--- src/rtl/sync_event_pkg.sv ---
// ============================================================================
//  Module      : sync_event_pkg
//  Description : Shared types and default constants for the synchronized
//                event capture block (level filter, accumulator and
//                snapshot handshake).
//  Revision    : 1.0 - initial release
// ============================================================================
`default_nettype none

package sync_event_pkg;

    // Default accumulator / snapshot width.
    localparam int SYNC_EVT_CNT_W    = 8;

    // Default number of consecutive differing samples needed to flip the
    // filtered level.
    localparam int SYNC_EVT_FILT_LEN = 2;

    // Output snapshot FSM.
    //   ST_IDLE : no snapshot presented, waiting for pending events
    //   ST_HOLD : snapshot presented on evt_valid, waiting for evt_ready
    typedef enum logic [0:0] {
        ST_IDLE = 1'b0,
        ST_HOLD = 1'b1
    } evt_state_e;

endpackage : sync_event_pkg

`default_nettype wire

--- src/rtl/sync_event_capture_level_filter.sv ---
// ============================================================================
//  Module      : level_filter
//  Description : Glitch filter and rising-edge detector for a single-bit
//                level that is already synchronous to clk_fast.
//                The filtered level only changes after FILT_LEN consecutive
//                samples that differ from it; a registered one-cycle pulse
//                marks each accepted 0->1 transition.
//  Revision    : 1.0 - initial release
//
//  Parameters
//    FILT_LEN   : consecutive differing samples needed to flip the level
//                 (>= 1; 1 disables filtering)
//
//  Ports
//    clk_fast   in   1  clock, rising edge
//    rst_n      in   1  asynchronous active-low reset
//    data_in    in   1  synchronized level
//    level_out  out  1  filtered level, reset 0
//    rise_pulse out  1  one-cycle pulse on the edge level_out goes 0->1
// ============================================================================
`default_nettype none

module level_filter
    import sync_event_pkg::*;
#(
    parameter int FILT_LEN = SYNC_EVT_FILT_LEN
) (
    input  logic clk_fast,
    input  logic rst_n,
    input  logic data_in,
    output logic level_out,
    output logic rise_pulse
);

    localparam int              c_cnt_w = $clog2(FILT_LEN + 1);
    // Count value at which the next differing sample is the FILT_LEN-th.
    localparam logic [c_cnt_w-1:0] c_last = c_cnt_w'(FILT_LEN - 1);

    logic [c_cnt_w-1:0] cnt_q;
    logic [c_cnt_w-1:0] cnt_d;
    logic               level_q;
    logic               level_d;
    logic               rise_q;
    logic               rise_d;

    // The run counter only advances while the input disagrees with the
    // filtered level; any agreeing sample restarts the run, so a glitch
    // shorter than FILT_LEN never reaches the output.
    always_comb begin
        cnt_d   = '0;
        level_d = level_q;
        rise_d  = 1'b0;
        if (data_in != level_q) begin
            if (cnt_q == c_last) begin
                level_d = ~level_q;
                // Pulse only on the 0->1 flip; falls are silent.
                rise_d  = ~level_q;
            end else begin
                cnt_d = cnt_q + c_cnt_w'(1);
            end
        end
    end

    always_ff @(posedge clk_fast or negedge rst_n) begin
        if (!rst_n) begin
            cnt_q   <= '0;
            level_q <= 1'b0;
            rise_q  <= 1'b0;
        end else begin
            cnt_q   <= cnt_d;
            level_q <= level_d;
            rise_q  <= rise_d;
        end
    end

    assign level_out  = level_q;
    assign rise_pulse = rise_q;

endmodule : level_filter

`default_nettype wire

--- src/rtl/sync_event_capture.sv ---
// ============================================================================
//  Module      : sync_event_capture
//  Description : Fast-domain consumer of a synchronized single-bit level.
//                Filters the level, turns accepted rising edges into event
//                pulses, accumulates them in a saturating counter with a
//                sticky overflow flag, and hands count snapshots to a reader
//                over a valid/ready handshake without losing events at the
//                hand-off.
//  Revision    : 1.0 - initial release
//
//  Parameters
//    CNT_W      : accumulator / snapshot width (>= 2)
//    FILT_LEN   : glitch filter length in cycles (>= 1)
//
//  Ports
//    clk_fast   in   1      clock, rising edge
//    rst_n      in   1      asynchronous active-low reset
//    data_in    in   1      synchronized level
//    level_out  out  1      filtered level
//    evt_pulse  out  1      one-cycle pulse per accepted rising edge
//    evt_valid  out  1      snapshot available
//    evt_ready  in   1      reader accepts snapshot
//    evt_count  out  CNT_W  events in snapshot
//    evt_ovf    out  1      snapshot saturated, events were lost
// ============================================================================
`default_nettype none

module sync_event_capture
    import sync_event_pkg::*;
#(
    parameter int CNT_W    = SYNC_EVT_CNT_W,
    parameter int FILT_LEN = SYNC_EVT_FILT_LEN
) (
    input  logic             clk_fast,
    input  logic             rst_n,
    input  logic             data_in,
    output logic             level_out,
    output logic             evt_pulse,
    output logic             evt_valid,
    input  logic             evt_ready,
    output logic [CNT_W-1:0] evt_count,
    output logic             evt_ovf
);

    // ------------------------------------------------------------------
    // Filter and edge detector
    // ------------------------------------------------------------------
    logic rise_pulse;

    level_filter #(
        .FILT_LEN   (FILT_LEN)
    ) u_level_filter (
        .clk_fast   (clk_fast),
        .rst_n      (rst_n),
        .data_in    (data_in),
        .level_out  (level_out),
        .rise_pulse (rise_pulse)
    );

    assign evt_pulse = rise_pulse;

    // ------------------------------------------------------------------
    // Accumulator
    // ------------------------------------------------------------------
    logic [CNT_W-1:0] acc_q;
    logic [CNT_W-1:0] acc_d;
    logic             acc_ovf_q;
    logic             acc_ovf_d;

    evt_state_e       state_q;
    logic             evt_valid_q;
    logic [CNT_W-1:0] evt_count_q;
    logic             evt_ovf_q;

    // A snapshot is taken from IDLE whenever anything is pending. The
    // overflow term is kept for clarity; a set overflow implies a full acc.
    logic snap_load;
    assign snap_load = (state_q == ST_IDLE) && ((acc_q != '0) || acc_ovf_q);

    always_comb begin
        acc_d     = acc_q;
        acc_ovf_d = acc_ovf_q;
        if (snap_load) begin
            // The snapshot takes the old acc; a pulse arriving on the same
            // edge starts the next batch so nothing is dropped.
            acc_d     = {{(CNT_W-1){1'b0}}, evt_pulse};
            acc_ovf_d = 1'b0;
        end else if (evt_pulse) begin
            if (&acc_q) begin
                acc_ovf_d = 1'b1;
            end else begin
                acc_d = acc_q + CNT_W'(1);
            end
        end
    end

    always_ff @(posedge clk_fast or negedge rst_n) begin
        if (!rst_n) begin
            acc_q     <= '0;
            acc_ovf_q <= 1'b0;
        end else begin
            acc_q     <= acc_d;
            acc_ovf_q <= acc_ovf_d;
        end
    end

    // ------------------------------------------------------------------
    // Output snapshot FSM with registered outputs
    // ------------------------------------------------------------------
    always_ff @(posedge clk_fast or negedge rst_n) begin
        if (!rst_n) begin
            state_q     <= ST_IDLE;
            evt_valid_q <= 1'b0;
            evt_count_q <= '0;
            evt_ovf_q   <= 1'b0;
        end else begin
            case (state_q)
                ST_IDLE: begin
                    // evt_ready is deliberately not looked at here.
                    if (snap_load) begin
                        evt_count_q <= acc_q;
                        evt_ovf_q   <= acc_ovf_q;
                        evt_valid_q <= 1'b1;
                        state_q     <= ST_HOLD;
                    end
                end
                ST_HOLD: begin
                    // Snapshot registers stay frozen; returning through IDLE
                    // guarantees at least one low cycle of evt_valid.
                    if (evt_valid_q && evt_ready) begin
                        evt_valid_q <= 1'b0;
                        state_q     <= ST_IDLE;
                    end
                end
                default: begin
                    evt_valid_q <= 1'b0;
                    state_q     <= ST_IDLE;
                end
            endcase
        end
    end

    assign evt_valid = evt_valid_q;
    assign evt_count = evt_count_q;
    assign evt_ovf   = evt_ovf_q;

endmodule : sync_event_capture

`default_nettype wire

--- config.mk ---
export PLATFORM = asap7
export DESIGN_NAME = sync_event_capture
export DESIGN_NICKNAME = d
export VERILOG_FILES = /design/src/rtl/sync_event_pkg.sv /design/src/rtl/sync_event_capture_level_filter.sv /design/src/rtl/sync_event_capture.sv
export SDC_FILE = /design/constraint.sdc
export NUM_CORES = 1
export LEC_CHECK = 0
export BUFFER_PORTS_ARGS = -buffer_cell BUFx2_ASAP7_75t_R
export CAP_MARGIN = 15
export CORE_MARGIN = 2.5
export CORE_UTILIZATION = 45
export CORNER = TC
export CTS_CLUSTER_SIZE = 12
export DETAILED_ROUTE_END_ITERATION = 10
export PLACE_DENSITY = 0.68
export SETUP_SLACK_MARGIN = 40.0
export SLEW_MARGIN = 25
export SYNTH_ARGS = -nofsm -noshare
export SYNTH_HDL_FRONTEND = slang
export SYNTH_SLANG_ARGS = --single-unit
--- constraint.sdc ---
# times in ps, capacitances in fF
create_clock -name clk_fast -period 224 [get_ports clk_fast]
set_clock_uncertainty 5 [all_clocks]
set_input_delay 11.2 -clock clk_fast [delete_from_list [all_inputs] [get_ports clk_fast]]
set_output_delay 11.2 -clock clk_fast [all_outputs]
set_load 10 [all_outputs]
--- asap7_excerpts/config.mk ---
# Some lines of asap7/config.mk
# A value set with ?= is a default, which the design's own settings replace.
export DONT_USE_CELLS          = *x1p*_ASAP7* *xp*_ASAP7*
export DONT_USE_CELLS          += SDF* ICG*
export MIN_ROUTING_LAYER       ?= M2
export MIN_CLK_ROUTING_LAYER   ?= M4
export MAX_ROUTING_LAYER       ?= M7
--- asap7_excerpts/tech.lef ---
# Some lines of asap7/lef/asap7_tech_1x_201209.lef
LAYER M1
  TYPE ROUTING ;
  DIRECTION VERTICAL ;
  PITCH 0.036 ;
  WIDTH 0.018 ;
END M1
LAYER M2
  TYPE ROUTING ;
  DIRECTION HORIZONTAL ;
  WIDTH 0.018 ;
  PITCH 0.045 0.036 ;
END M2
LAYER M3
  TYPE ROUTING ;
  DIRECTION VERTICAL ;
  PITCH 0.036 ;
  WIDTH 0.018 ;
END M3
LAYER M4
  TYPE ROUTING ;
  DIRECTION HORIZONTAL ;
  PITCH 0.048 ;
  WIDTH 0.024 ;
END M4
LAYER M5
  TYPE ROUTING ;
  DIRECTION VERTICAL ;
  PITCH 0.048 ;
  WIDTH 0.024 ;
END M5
LAYER M6
  TYPE ROUTING ;
  DIRECTION HORIZONTAL ;
  PITCH 0.064 ;
  WIDTH 0.032 ;
END M6
LAYER M7
  TYPE ROUTING ;
  DIRECTION VERTICAL ;
  PITCH 0.064 ;
  WIDTH 0.032 ;
  TYPE ROUTING ;
  DIRECTION VERTICAL ;
END M7
# Some lines of asap7/lef/asap7sc7p5t_28_R_1x_220121a.lef
SITE asap7sc7p5t
  CLASS CORE ;
  SIZE 0.054 BY 0.270 ;
END asap7sc7p5t
--- asap7_excerpts/setRC.tcl ---
# Some lines of asap7/setRC.tcl
# Resistance in kohm and capacitance in fF, per um of wire. Final timing uses extracted values instead.
set_layer_rc -layer M2 -resistance 4.62311E-02 -capacitance 1.84542E-01
set_layer_rc -layer M3 -resistance 3.63251E-02 -capacitance 1.53955E-01
set_layer_rc -layer M4 -resistance 2.03083E-02 -capacitance 1.89434E-01
set_layer_rc -layer M5 -resistance 1.93005E-02 -capacitance 1.71593E-01
set_layer_rc -layer M6 -resistance 1.18619E-02 -capacitance 1.76146E-01
set_layer_rc -layer M7 -resistance 1.25311E-02 -capacitance 1.47030E-01
set_wire_rc -signal -resistance 3.23151E-02 -capacitance 1.73323E-01
set_wire_rc -clock -resistance 5.13971E-02 -capacitance 1.44549E-01
--- asap7_excerpts/cells.lib ---
/* An excerpt, not the whole library; the values are those that the flow read. It holds, for a
   selection of cell families, the type with the most total area after synthesis (run 1). It also
   covers part of the worst setup path after layout (run 1). Delay tables are given for some arcs of
   that path. Where several tables fit an arc's edges, the slowest sets its delay; tables that set
   no delay on this path are left out. All files have the units and conditions of the first.
   Everything else is left out. */
/* asap7/lib/NLDM/asap7sc7p5t_AO_RVT_TT_nldm_211120.lib.gz */
library (asap7sc7p5t_AO_RVT_TT_nldm_211120) {
  delay_model : table_lookup;
  capacitive_load_unit (1,ff);
  leakage_power_unit : "1pW";
  time_unit : "1ps";
  voltage_unit : "1V";
  input_threshold_pct_fall : 50;
  input_threshold_pct_rise : 50;
  nom_temperature : 25;
  nom_voltage : 0.7;
  output_threshold_pct_fall : 50;
  output_threshold_pct_rise : 50;
  slew_lower_threshold_pct_fall : 10;
  slew_lower_threshold_pct_rise : 10;
  slew_upper_threshold_pct_fall : 90;
  slew_upper_threshold_pct_rise : 90;
  operating_conditions (PVT_0P7V_25C) {
    process : 1;
    temperature : 25;
    voltage : 0.7;
  }
  cell (AOI21x1_ASAP7_75t_R) {
    area : 0.11664;
    leakage_power () {
      value : 126.959;
    }
    pin (Y) {
      direction : output;
      function : "(!A1 * !B) + (!A2 * !B)";
    }
    pin (A1) {
      direction : input;
      capacitance : 1.11252;
    }
    pin (A2) {
      direction : input;
      capacitance : 0.963289;
    }
    pin (B) {
      direction : input;
      capacitance : 1.13437;
    }
  }
}
/* asap7/lib/NLDM/asap7sc7p5t_INVBUF_RVT_TT_nldm_220122.lib.gz */
library (asap7sc7p5t_INVBUF_RVT_TT_nldm_211120) {
  cell (INVx1_ASAP7_75t_R) {
    area : 0.04374;
    leakage_power () {
      value : 51.1588;
    }
    pin (Y) {
      direction : output;
      function : "!A";
    }
    pin (A) {
      direction : input;
      capacitance : 0.619928;
    }
  }
}
/* asap7/lib/NLDM/asap7sc7p5t_OA_RVT_TT_nldm_211120.lib.gz */
library (asap7sc7p5t_OA_RVT_TT_nldm_211120) {
  cell (OA21x2_ASAP7_75t_R) {
    area : 0.10206;
    leakage_power () {
      value : 177.822;
    }
    pin (Y) {
      direction : output;
      function : "(A1 * B) + (A2 * B)";
    }
    pin (A1) {
      direction : input;
      capacitance : 0.554684;
    }
    pin (A2) {
      direction : input;
      capacitance : 0.584891;
    }
    pin (B) {
      direction : input;
      capacitance : 0.572654;
    }
  }
}
/* asap7/lib/NLDM/asap7sc7p5t_SEQ_RVT_TT_nldm_220123.lib */
library (asap7sc7p5t_SEQ_RVT_TT_nldm_220123) {
  cell (DFFASRHQNx1_ASAP7_75t_R) {
    area : 0.37908;
    leakage_power () {
      value : 288.555;
    }
    pin (QN) {
      direction : output;
      function : "IQN";
    }
    pin (CLK) {
      direction : input;
      capacitance : 0.462899;
    }
    pin (D) {
      direction : input;
      capacitance : 0.561679;
    }
    pin (RESETN) {
      direction : input;
      capacitance : 0.73979;
    }
    pin (SETN) {
      direction : input;
      capacitance : 1.07945;
    }
    ff (IQN,IQNN) {
      clear : "!SETN";
      clocked_on : "CLK";
      next_state : "!D";
      preset : "!RESETN";
    }
  }
}
/* asap7/lib/NLDM/asap7sc7p5t_SIMPLE_RVT_TT_nldm_211120.lib.gz */
library (asap7sc7p5t_SIMPLE_RVT_TT_nldm_211120) {
  lu_table_template (delay_template_7x7_x1) {
    variable_1 : input_net_transition;
    variable_2 : total_output_net_capacitance;
  }
  cell (AND2x2_ASAP7_75t_R) {
    area : 0.08748;
    leakage_power () {
      value : 149.786;
    }
    pin (Y) {
      direction : output;
      function : "(A * B)";
      timing () {
        related_pin : "B";
        timing_sense : positive_unate;
        timing_type : combinational;
        cell_rise (delay_template_7x7_x1) {
          index_1 ("5, 10, 20, 40, 80, 160, 320");
          index_2 ("1.44, 2.88, 5.76, 11.52, 23.04, 46.08, 92.16");
          values ( \
            "19.3874, 22.9997, 29.2926, 41.028, 63.9819, 109.645, 200.823", \
            "21.042, 24.6474, 30.9179, 42.684, 65.5665, 111.298, 202.421", \
            "24.0901, 27.6689, 33.958, 45.7099, 68.6626, 114.338, 205.529", \
            "29.1856, 32.8519, 39.2134, 50.9233, 73.883, 119.549, 210.757", \
            "35.9253, 39.6315, 46.0417, 57.8838, 80.9535, 126.654, 217.862", \
            "44.7857, 48.6958, 55.1477, 66.9493, 90.0904, 136.087, 227.247", \
            "55.5272, 59.9823, 66.7524, 78.5316, 101.355, 147.208, 238.648" \
          );
        }
      }
    }
    pin (A) {
      direction : input;
      capacitance : 0.483326;
    }
    pin (B) {
      direction : input;
      capacitance : 0.526322;
    }
  }
  cell (XNOR2x2_ASAP7_75t_R) {
    area : 0.16038;
    pin (Y) {
      direction : output;
      function : "(A * B) + (!A * !B)";
      timing () {
        related_pin : "B";
        timing_sense : negative_unate;
        timing_type : combinational;
        when : "!A";
        cell_rise (delay_template_7x7_x1) {
          index_1 ("5, 10, 20, 40, 80, 160, 320");
          index_2 ("1.44, 2.88, 5.76, 11.52, 23.04, 46.08, 92.16");
          values ( \
            "28.2009, 31.5034, 37.5101, 49.0756, 71.9245, 117.524, 208.631", \
            "29.7374, 33.0178, 39.0257, 50.5758, 73.4686, 119.048, 210.176", \
            "32.7222, 36.0274, 42.0367, 53.5888, 76.4557, 122.054, 213.177", \
            "37.669, 40.9712, 46.978, 58.5278, 81.3783, 126.973, 218.096", \
            "44.5061, 47.8157, 53.7842, 65.2982, 88.2336, 133.836, 224.96", \
            "53.7529, 57.0743, 63.1054, 74.6642, 97.5038, 143.118, 234.351", \
            "66.361, 69.7337, 75.8047, 87.4162, 110.3, 156.066, 247.003" \
          );
        }
      }
    }
    pin (A) {
      direction : input;
      capacitance : 0.972655;
    }
    pin (B) {
      direction : input;
      capacitance : 0.940348;
    }
  }
}
# The excerpt's cells in the synthesized netlist (run 1)
[synth_cell_usage]
columns = ["cell_type", "count", "total_area_um2"]
rows = [
  ["DFFASRHQNx1", 24, 9.098],
  ["AOI21x1", 9, 1.050],
  ["AND2x2", 10, 0.875],
  ["INVx1", 18, 0.787],
  ["OA21x2", 5, 0.510],
  ["XNOR2x2", 2, 0.321],
  ["types not in the excerpt (20)", 40, 4.272],
  ["total", 108, 16.913],
]

# Worst setup path after layout (run 1), arc by arc
# Extracted parasitics: loads include the wires, and delays are computed at the effective capacitance, not at the whole load.
[layout_launch]
path_kind = "reg2reg"
launch_clk_at_ps = 49.8
[layout_path_arcs]
columns = ["cell_type", "arc", "edges", "input_wire_delay_ps", "input_transition_ps", "fanout", "output_load_fF", "arc_delay_ps"]
rows = [
  ["DFFASRHQNx1", "CLK to QN", "rise to fall", 0.0, 42.3, 4, 2.71, 77.3],
  ["OR5x1", "D to Y", "fall to fall", 0.1, 37.4, 3, 2.48, 60.6],
  ["AND4x1", "A to Y", "fall to fall", 0.3, 29.7, 2, 1.78, 25.3],
  ["XNOR2x2", "B to Y", "fall to rise", 0.2, 15.9, 1, 0.93, 30.3],
  ["AND2x2", "B to Y", "rise to rise", 0.1, 10.4, 1, 0.67, 19.2],
]
[layout_capture]
arrival_time_ps = 263.3
required_time_ps = 258.8
setup_slack_ps = -4.5

==> results of run 1 <==
[how the worst min path moves through the flow]
stage                                     end  slack, ps  cells after the start
global placement                    evt_valid         21                      2
finish              u_level_filter.rise_pulse          4                      4
CTS                 u_level_filter.rise_pulse          2                      4
detailed placement                  evt_valid         22                      2
floorplan                           acc_ovf_q        -15                      0
global route        u_level_filter.rise_pulse          3                      4
[state kept, by name (all words and copies together) (netlist names)]
register and cells:
evt_ovf 1, acc_ovf_q 1, state_q 1, u_level_filter.level_out 1
u_level_filter.rise_pulse 1, evt_valid 1, acc_q 8, evt_count 8
u_level_filter.cnt_q 2
[cell families after synthesis]
family	after synthesis	share of synthesized area
XOR/XNOR	2	0.0190
AND/OR/NAND/NOR	36	0.208
other	1	0.00259
AO/OA/AOI/OAI	25	0.176
flip-flops	24	0.538
buffers and inverters	20	0.0569
[where the power goes]
group          internal [uW]  switching [uW]  total, uW
clock                   15.9            40.0       55.8
combinational            188             217        405
sequential               163            27.0        190
[cell type report]
type,count,area [um2]
clock inverter,1,0.0729
timing repair buffer,56,5.67
inverter,19,0.889
fill,168,8.50
multi-input combinational,65,7.57
clock buffer,3,0.219
tap,42,1.22
tie,24,1.05
sequential,24,9.10
[synth_stat cells, drive strengths merged]
master	n
OR2	2
AO31	1
NAND2	4
NOR2	2
AND2	10
AOI22	1
AO22	1
OA21	5
AND3	5
AO21	3
AOI211	1
XNOR2	2
OR5	3
DFFASRHQN	24
OR3	4
INV	19
OA211	1
AND4	4
NOR3	2
BUF	1
OAI21	3
TIEHI	1
AOI21	9
[through the flow]
stage | cell area, um2 | hold WS [ps] | worst slack, ps | utilization | instances
floorplan | 18.1 | -15.0 | -12.2 | - | 131
global placement | 22.1 | 21.3 | -12.6 | 0.643 | 207
detailed placement | 22.1 | 21.9 | -15.3 | 0.643 | 207
CTS | 24.7 | 2.25 | -2.96 | 0.722 | 229
global route | 25.8 | 3.46 | -6.62 | 0.752 | 234
finish | 25.8 | 3.58 | -4.52 | 0.752 | 234
[per-layer routing]
metal / GRT usage / vias to the layer above / routed length (um)
M1: - / 508 / -
M6: 0 / 0 / 0
M5: 0.00961 / 0 / 7
M7: 0 / - / 0
M3: 0.0775 / 60 / 194
M4: 0.0140 / 12 / 26
M2: 0.0717 / 727 / 128
[critical path: stages (launching register included)]
cell and delay [ps]:
DFFASRHQNx1 77, OR5x1 61, AND4x1 25, XNOR2x2 30, AND2x2 19
[what timing repair did]
item | 4_1_cts | 5_1_grt
pin swaps | 11 | 9
resized for setup | 28 | 19
setup endpoints to repair | 32 | 31
setup buffers | 8 | 5
hold buffers | 8 | 0
hold endpoints to repair | 30 | 0
gates cloned | 2 | 0
==> run_results.csv, run 1 <==
group,metric,value,unit
worst_setup_path,crit_end,"acc_q[5]",
floorplan,placementRows,21,
yosys,synth-seq-cells,24,
route,drtIter0Drc,47,
place,dpl.hpwl,244,um
cells_and_area,fin_nets,197,
timing,slew_headroom,0.676,
clock_network,cts_max_level,1,
route,via_per_inst,5.59,
route,first_pass_iters,2,
yosys,syn_area,16.9,um2
grt,grtUsageTotal,0.0359,
floorplan,dieArea,124,um2
yosys,syn-instance-count,108,
worst_setup_path,worstPathArrival,263,ps
power,p_leak,0.0224,uW
worst_setup_path,critPathKind,"flop to flop",
yosys,synth_largest_area_cell,"DFFASRHQNx1",
timing,drv_slew,0,
worst_setup_path,cp-startpoint,"acc_q[4]",
floorplan,die_y,11.1,um
worst_setup_path,cp_max_fo,4,
grt,grt_max_degree,25,
worst_setup_path,reg2reg_slack,-5,ps
outcome,violations,"setup timing",
yosys,ys_top_cells_by_area,"DFFASRHQNx1 (54%), AOI21x1 (6.2%), AND2x2 (5.2%)",
clock_network,clock_sinks,24,
worst_setup_path,end_kind,"flop",
timing,setup_slack,-4.52,ps
power,power,651,uW
power,peakVddDrop,0.00829,V
route,antenna_left,0,
cells_and_area,final_cell_mix,"BUFx3 (31), DFFASRHQNx1 (24), TIEHIx1 (24), INVx1 (16), BUFx2 (14)",
timing,rsz0062_at_grt,"true",
timing,final_hold_viol_count,0,
cells_and_area,final_common_cell,"BUFx3",
timing,finalSetupTns,-7.86,ps
floorplan,coreArea,34.3,um2
yosys,synth_top_area_frac,0.538,
clock_network,clock_path_buffers,2,
place,gp_congestion,0.479,
timing,max_freq,4.38,GHz
min_path,hp-start,"data_in",
route,drc_errors,0,
job,drv_cap,0,
yosys,ys_seq_area_frac,0.538,
yosys,yosys.cell_types.count,26,
grt,grt.overflow.total,0,
worst_setup_path,worstSetupStartpointType,"flop",
timing,period_share,1.02,
yosys,yosys_warnings,1,
place,port_buffers,15,
timing,tightest_slew,104,ps
floorplan,die_w,11.1,um
timing,setup_viol,2,
power,p_per_area,25200,nW/um2
route,via_count,1307,
grt,grt_pass1_vias,1188,
grt,grt_pass1_wl,577,um
worst_setup_path,timing.rr.end,"acc_q[5]",
cells_and_area,drive_gt1_frac,0.474,
clock_network,cts_inserted_buffers,3,
clock_network,cts_tree,"done",
clock_network,clk_latency,50,ps
worst_setup_path,required,259,ps
outcome,status,"finished with violations",
route,avgRoutedWirePerCell,1.52,um
floorplan,start_util,0.493,
cells_and_area,antenna_cells,0,
timing,period_minus_slack,229,ps
worst_setup_path,r2r-start,"acc_q[4]",
cells_and_area,area_growth,52.5,%
worst_setup_path,ff2ff_path_depth,4,
yosys,syn_avg_cell_area,0.157,um2
floorplan,ios,16,
clock_network,clk_pin_slew,43,ps
min_path,hold_class,"input port to flop",
route,wirelength,355,um
clock_network,clockRootBuffer,"BUFx2",
Power figures use the tool's default switching activity.
==> run 2: changes to the inputs <==
- HOLD_SLACK_MARGIN: unset -> 10.0
==> run 2 against run 1 <==
  * Register-to-register slack about the same
  * Worst setup slack improved by 0.24 ps
  * Worst hold slack improved by 8.6 ps
  * The flow still finishes with violations (setup timing)
==> run_results.csv, run 2 (synthesis results as in run 1) <==
group,metric,value,unit
cells_and_area,drive_gt1_frac,0.482,
power,p_per_area,25100,nW/um2
worst_setup_path,timing.rr.end,"acc_q[5]",
outcome,status,"finished with violations",
timing,setup_viol,2,
worst_setup_path,slowest_delay,77,ps
min_path,hp-start,"data_in",
floorplan,die_w,11.1,um
worst_setup_path,end_kind,"flop",
floorplan,start_util,0.493,
worst_setup_path,ff2ff_path_depth,4,
worst_setup_path,critPathKind,"flop to flop",
timing,max_freq,4.38,GHz
timing,period_share,1.02,
place,place_ws,-15.3,ps
cells_and_area,seqCellArea,9.10,um2
timing,finalSetupTns,-7.72,ps
route,via_per_inst,5.47,
clock_network,clockRootBuffer,"BUFx2",
cells_and_area,final_common_cell,"BUFx3",
worst_setup_path,cp_top_family,"simple AND/OR/NAND/NOR gates",
grt,grt_pass1_vias,1213,
worst_setup_path,cp.buffers_inverters,0,
place,placed_cell_area,22.1,um2
route,first_pass_iters,4,
timing,setup_slack,-4.28,ps
power,p_leak,0.0227,uW
worst_setup_path,worstPathArrival,263,ps
place,dpl.hpwl,244,um
clock_network,cts_tree,"done",
timing,tightest_slew,101,ps
floorplan,coreArea,34.3,um2
floorplan,dieArea,124,um2
cells_and_area,fin_nets,200,
grt,grt_pass1_wl,585,um
grt,grt.overflow.total,0,
grt,grtUsageTotal,0.0364,
place,gp_congestion,0.479,
cells_and_area,multi_input_area,7.57,um2
clock_network,clk_pin_slew,42,ps
route,wirelength,358,um
cells_and_area,n_fill_cell,168,
timing,period_minus_slack,228,ps
timing,final_hold_viol_count,0,
worst_setup_path,worstSetupStartpointType,"flop",
worst_setup_path,crit_slowest_cell,"DFFASRHQNx1",
job,drv_cap,0,
cells_and_area,area_growth,53.8,%
route,drtIter0Drc,33,
timing,fin_hold_ws,12.1,ps
clock_network,cts_inserted_buffers,3,
timing,slew_headroom,0.685,
min_path,hold_class,"input port to flop",
min_path,min_to,"u_level_filter.cnt_q[1]",
power,power,652,uW
cells_and_area,antenna_cells,0,
route,antenna_left,0,
floorplan,die_y,11.1,um
route,avgRoutedWirePerCell,1.51,um
route,via_count,1296,
outcome,violations,"setup timing",
clock_network,clock_path_buffers,2,
floorplan,ios,16,
timing,rsz0062_at_grt,"true",
worst_setup_path,required,258,ps
worst_setup_path,r2r-start,"acc_q[4]",
worst_setup_path,cp_max_fo,4,
min_path,min_path_cells,4,
clock_network,cts_max_level,1,
clock_network,clock_sinks,24,
route,drc_errors,0,
cells_and_area,final_cell_mix,"BUFx3 (31), DFFASRHQNx1 (24), TIEHIx1 (24), BUFx2 (17), INVx1 (16)",
worst_setup_path,crit_chain,"OR5x1 -> AND4x1 -> XNOR2x2 -> AND2x2",
cells_and_area,final_cell_area,26.0,um2
worst_setup_path,reg2reg_slack,-4,ps
timing,drv_slew,0,
grt,grt_max_degree,25,
place,port_buffers,15,
clock_network,clk_latency,50,ps
power,peakVddDrop,0.00833,V
floorplan,placementRows,21,
[run 2: power by group]
group	internal [uW]	switching [uW]
registers	163	27.0
logic	189	217
clock network	15.8	39.4
[run 2: timing repair]
item	4_1_cts	5_1_grt
hold buffers	11	0
hold endpoints to repair	30	0
setup buffers	8	5
gates cloned	2	0
resized for setup	28	19
endpoints found under the setup margin	32	31
pin swaps	11	9
[run 2: layout make-up]
| cell class | instances | share of cell area |
|---|---|---|
| flip-flops and latches | 24 | 0.350 |
| multi-input cells | 65 | 0.291 |
| repair buffers | 59 | 0.226 |
| well taps | 42 | 0.0471 |
| tie cells | 24 | 0.0404 |
| inverters | 19 | 0.0342 |
| clock buffers | 3 | 0.00841 |
| clock inverters | 1 | 0.00280 |
[run 2: per-stage QoR]
stage	cells	utilization
floorplan	131	-
global placement	207	0.643
detailed placement	207	0.643
CTS	232	0.728
global route	237	0.759
finish	237	0.759
[run 2: layer usage]
metal  up-vias  wire length [um]  track usage
M7           -                 0            0
M6           0                 0            0
M5           0                 5      0.00961
M4          11                26       0.0133
M3          55               198       0.0800
M2         716               129       0.0723
M1         514                 -            -
[run 2: worst max path at each step]
| stage | start | to | slack [ps] | cells past startpoint |
|---|---|---|---|---|
| finish | acc_q[4] | acc_q[5] | -4 | 4 |
| global route | acc_q[1] | acc_ovf_q | -7 | 4 |
| CTS | acc_q[4] | acc_q[5] | -3 | 4 |
| detailed placement | acc_q[0] | acc_ovf_q | -15 | 4 |
| global placement | acc_q[0] | acc_ovf_q | -13 | 4 |
| floorplan | acc_q[1] | acc_ovf_q | -12 | 4 |
[run 2: worst reg2reg max path, stage delays in order, from the launching register on]
cell and delay (ps):
DFFASRHQNx1 77, OR5x1 61, AND4x1 26, XNOR2x2 30, AND2x2 19
==> run 3: changes to the inputs <==
- PLACE_DENSITY: 0.68 -> 0.66
- clock period: 224 -> 250 ps (I/O delays scaled with it)
==> run 3 against run 2 <==
  * The run now ends clean
  * Critical path depth unchanged
  * Worst setup slack improved by 19 ps
  * Final cell count decreased by 4.6%
  * Non-clock buffer count decreased by 11
  * Maximum frequency decreased by 2.8%
  * First-iteration DRC count decreased by 73%
  * Critical path type unchanged
  * Critical endpoint is now acc_ovf_q
  * Highest routed layer unchanged
==> run_results.csv, run 3 (synthesis results as in run 1) <==
group,metric,value,unit
outcome,status,"completed",
timing,slew_headroom,0.678,
timing,drv_slew,0,
worst_setup_path,worstPathArrival,261,ps
worst_setup_path,required,276,ps
cells_and_area,fin_nets,189,
grt,grt_pass1_wl,566,um
route,drtIter0Drc,9,
grt,grt_pass1_vias,1174,
place,place_ws,11.2,ps
worst_setup_path,cp_max_fo,3,
grt,grtUsageTotal,0.0345,
timing,setup_slack,15.1,ps
floorplan,start_util,0.493,
timing,finalSetupTns,0,ps
power,p_per_area,21800,nW/um2
worst_setup_path,worstSetupStartpointType,"flop",
route,m4_length,36,um
clock_network,clockRootBuffer,"BUFx2",
clock_network,clk_pin_slew,42,ps
cells_and_area,fin_util,0.705,
cells_and_area,final_cell_mix,"BUFx2 (27), DFFASRHQNx1 (24), TIEHIx1 (24), BUFx3 (21), INVx1 (18)",
timing,tightest_slew,103,ps
place,dpl.hpwl,238,um
timing,max_freq,4.26,GHz
timing,setup_viol,0,
worst_setup_path,critPathKind,"flop to flop",
clock_network,clock_path_buffers,2,
timing,final_hold_viol_count,0,
cells_and_area,antenna_cells,0,
place,port_buffers,15,
route,drc_errors,0,
timing,period_minus_slack,235,ps
clock_network,cts_max_level,1,
timing,fin_hold_ws,11.8,ps
timing,rsz0062_at_grt,"true",
cells_and_area,area_growth,42.8,%
power,power,527,uW
route,first_pass_iters,2,
job,drv_cap,0,
floorplan,dieArea,124,um2
power,peakVddDrop,0.00657,V
route,m3_length,176,um
floorplan,ios,16,
route,via_per_inst,5.64,
clock_network,cts_inserted_buffers,3,
route,wl_m2,128,um
route,avgRoutedWirePerCell,1.55,um
power,p_leak,0.0188,uW
grt,grt_max_degree,25,
worst_setup_path,end_kind,"flop",
clock_network,clk_latency,50,ps
floorplan,coreArea,34.3,um2
cells_and_area,n_fill_cell,193,
timing,period_share,0.939,
floorplan,die_y,11.1,um
route,via_count,1275,
floorplan,placementRows,21,
worst_setup_path,cp-startpoint,"acc_q[2]",
cells_and_area,drive_gt1_frac,0.440,
clock_network,clock_sinks,24,
min_path,hold_class,"input port to asynchronous set/reset pin",
worst_setup_path,r2r-start,"acc_q[2]",
route,wirelength,350,um
route,antenna_left,0,
grt,grt.overflow.total,0,
floorplan,die_w,11.1,um
clock_network,cts_tree,"done",
place,gp_congestion,0.481,
cells_and_area,final_common_cell,"BUFx2",
## run 3: cell types whose count changed in the layout (fill, tap and decap cells not counted), sizes merged
cell and change:
BUF -10, INV -1
## run 3: routing by layer
metal / vias up / global-route usage / part of all wire
M7: - / 0 / 0
M6: 0 / 0 / 0
M5: 0 / 0.00828 / 0.026
M4: 11 / 0.0133 / 0.10
M3: 82 / 0.0694 / 0.50
M2: 691 / 0.0758 / 0.37
M1: 491 / - / -
## run 3: repair_timing
| item | 4_1_cts | 5_1_grt |
|---|---|---|
| setup buffers | 9 | 4 |
| endpoints found under the hold margin | 30 | 0 |
| gates resized for setup | 7 | 2 |
| endpoints found under the setup margin | 20 | 20 |
| gates cloned | 2 | 0 |
| hold buffers | 10 | 0 |
| pin swaps | 8 | 9 |
## run 3: area by class of cell
cell class	instances	area, um2	area share
Sequential cell	24	9.10	0.377
Tie cell	24	1.05	0.0435
Clock buffer	4	0.394	0.0163
Inverter	19	0.860	0.0356
Timing Repair Buffer	48	4.02	0.167
Tap cell	42	1.22	0.0507
Multi-Input combinational cell	65	7.51	0.311
## run 3: stage by stage
step | instances | area, um2
final | 226 | 24.2
after global routing | 226 | 24.2
after CTS | 222 | 23.6
after detailed placement | 197 | 21.2
after global placement | 197 | 21.2
after floorplan | 131 | 18.1
## run 3: final timing paths
| path | to | slack (ps) | cells after the start |
|---|---|---|---|
| worst max-delay path | acc_ovf_q | 15 | 4 |
| worst min-delay path | evt_ovf | 12 | 4 |
| worst max register to register | acc_ovf_q | 15 | 4 |
| worst min register to register | state_q | 50 | 1 |
| max in group asynchronous | acc_q[3] | 199 | 4 |
| min in group clk_fast | u_level_filter.cnt_q[1] | 14 | 4 |
## run 3: power breakdown
part / leakage [uW] / switching, uW / internal [uW] / total, uW
combinational: 0.0144 / 183 / 113 / 296
clock: 0.000443 / 34.3 / 25.9 / 60.1
sequential: 0.00394 / 24.3 / 146 / 170
total: 0.0188 / 241 / 285 / 527
## run 3: critical path, stage by stage (launching register included)
cell,delay (ps)
DFFASRHQNx1,77
OR3x1,42
OR5x1,47
OR3x1,33
AOI21x1,12
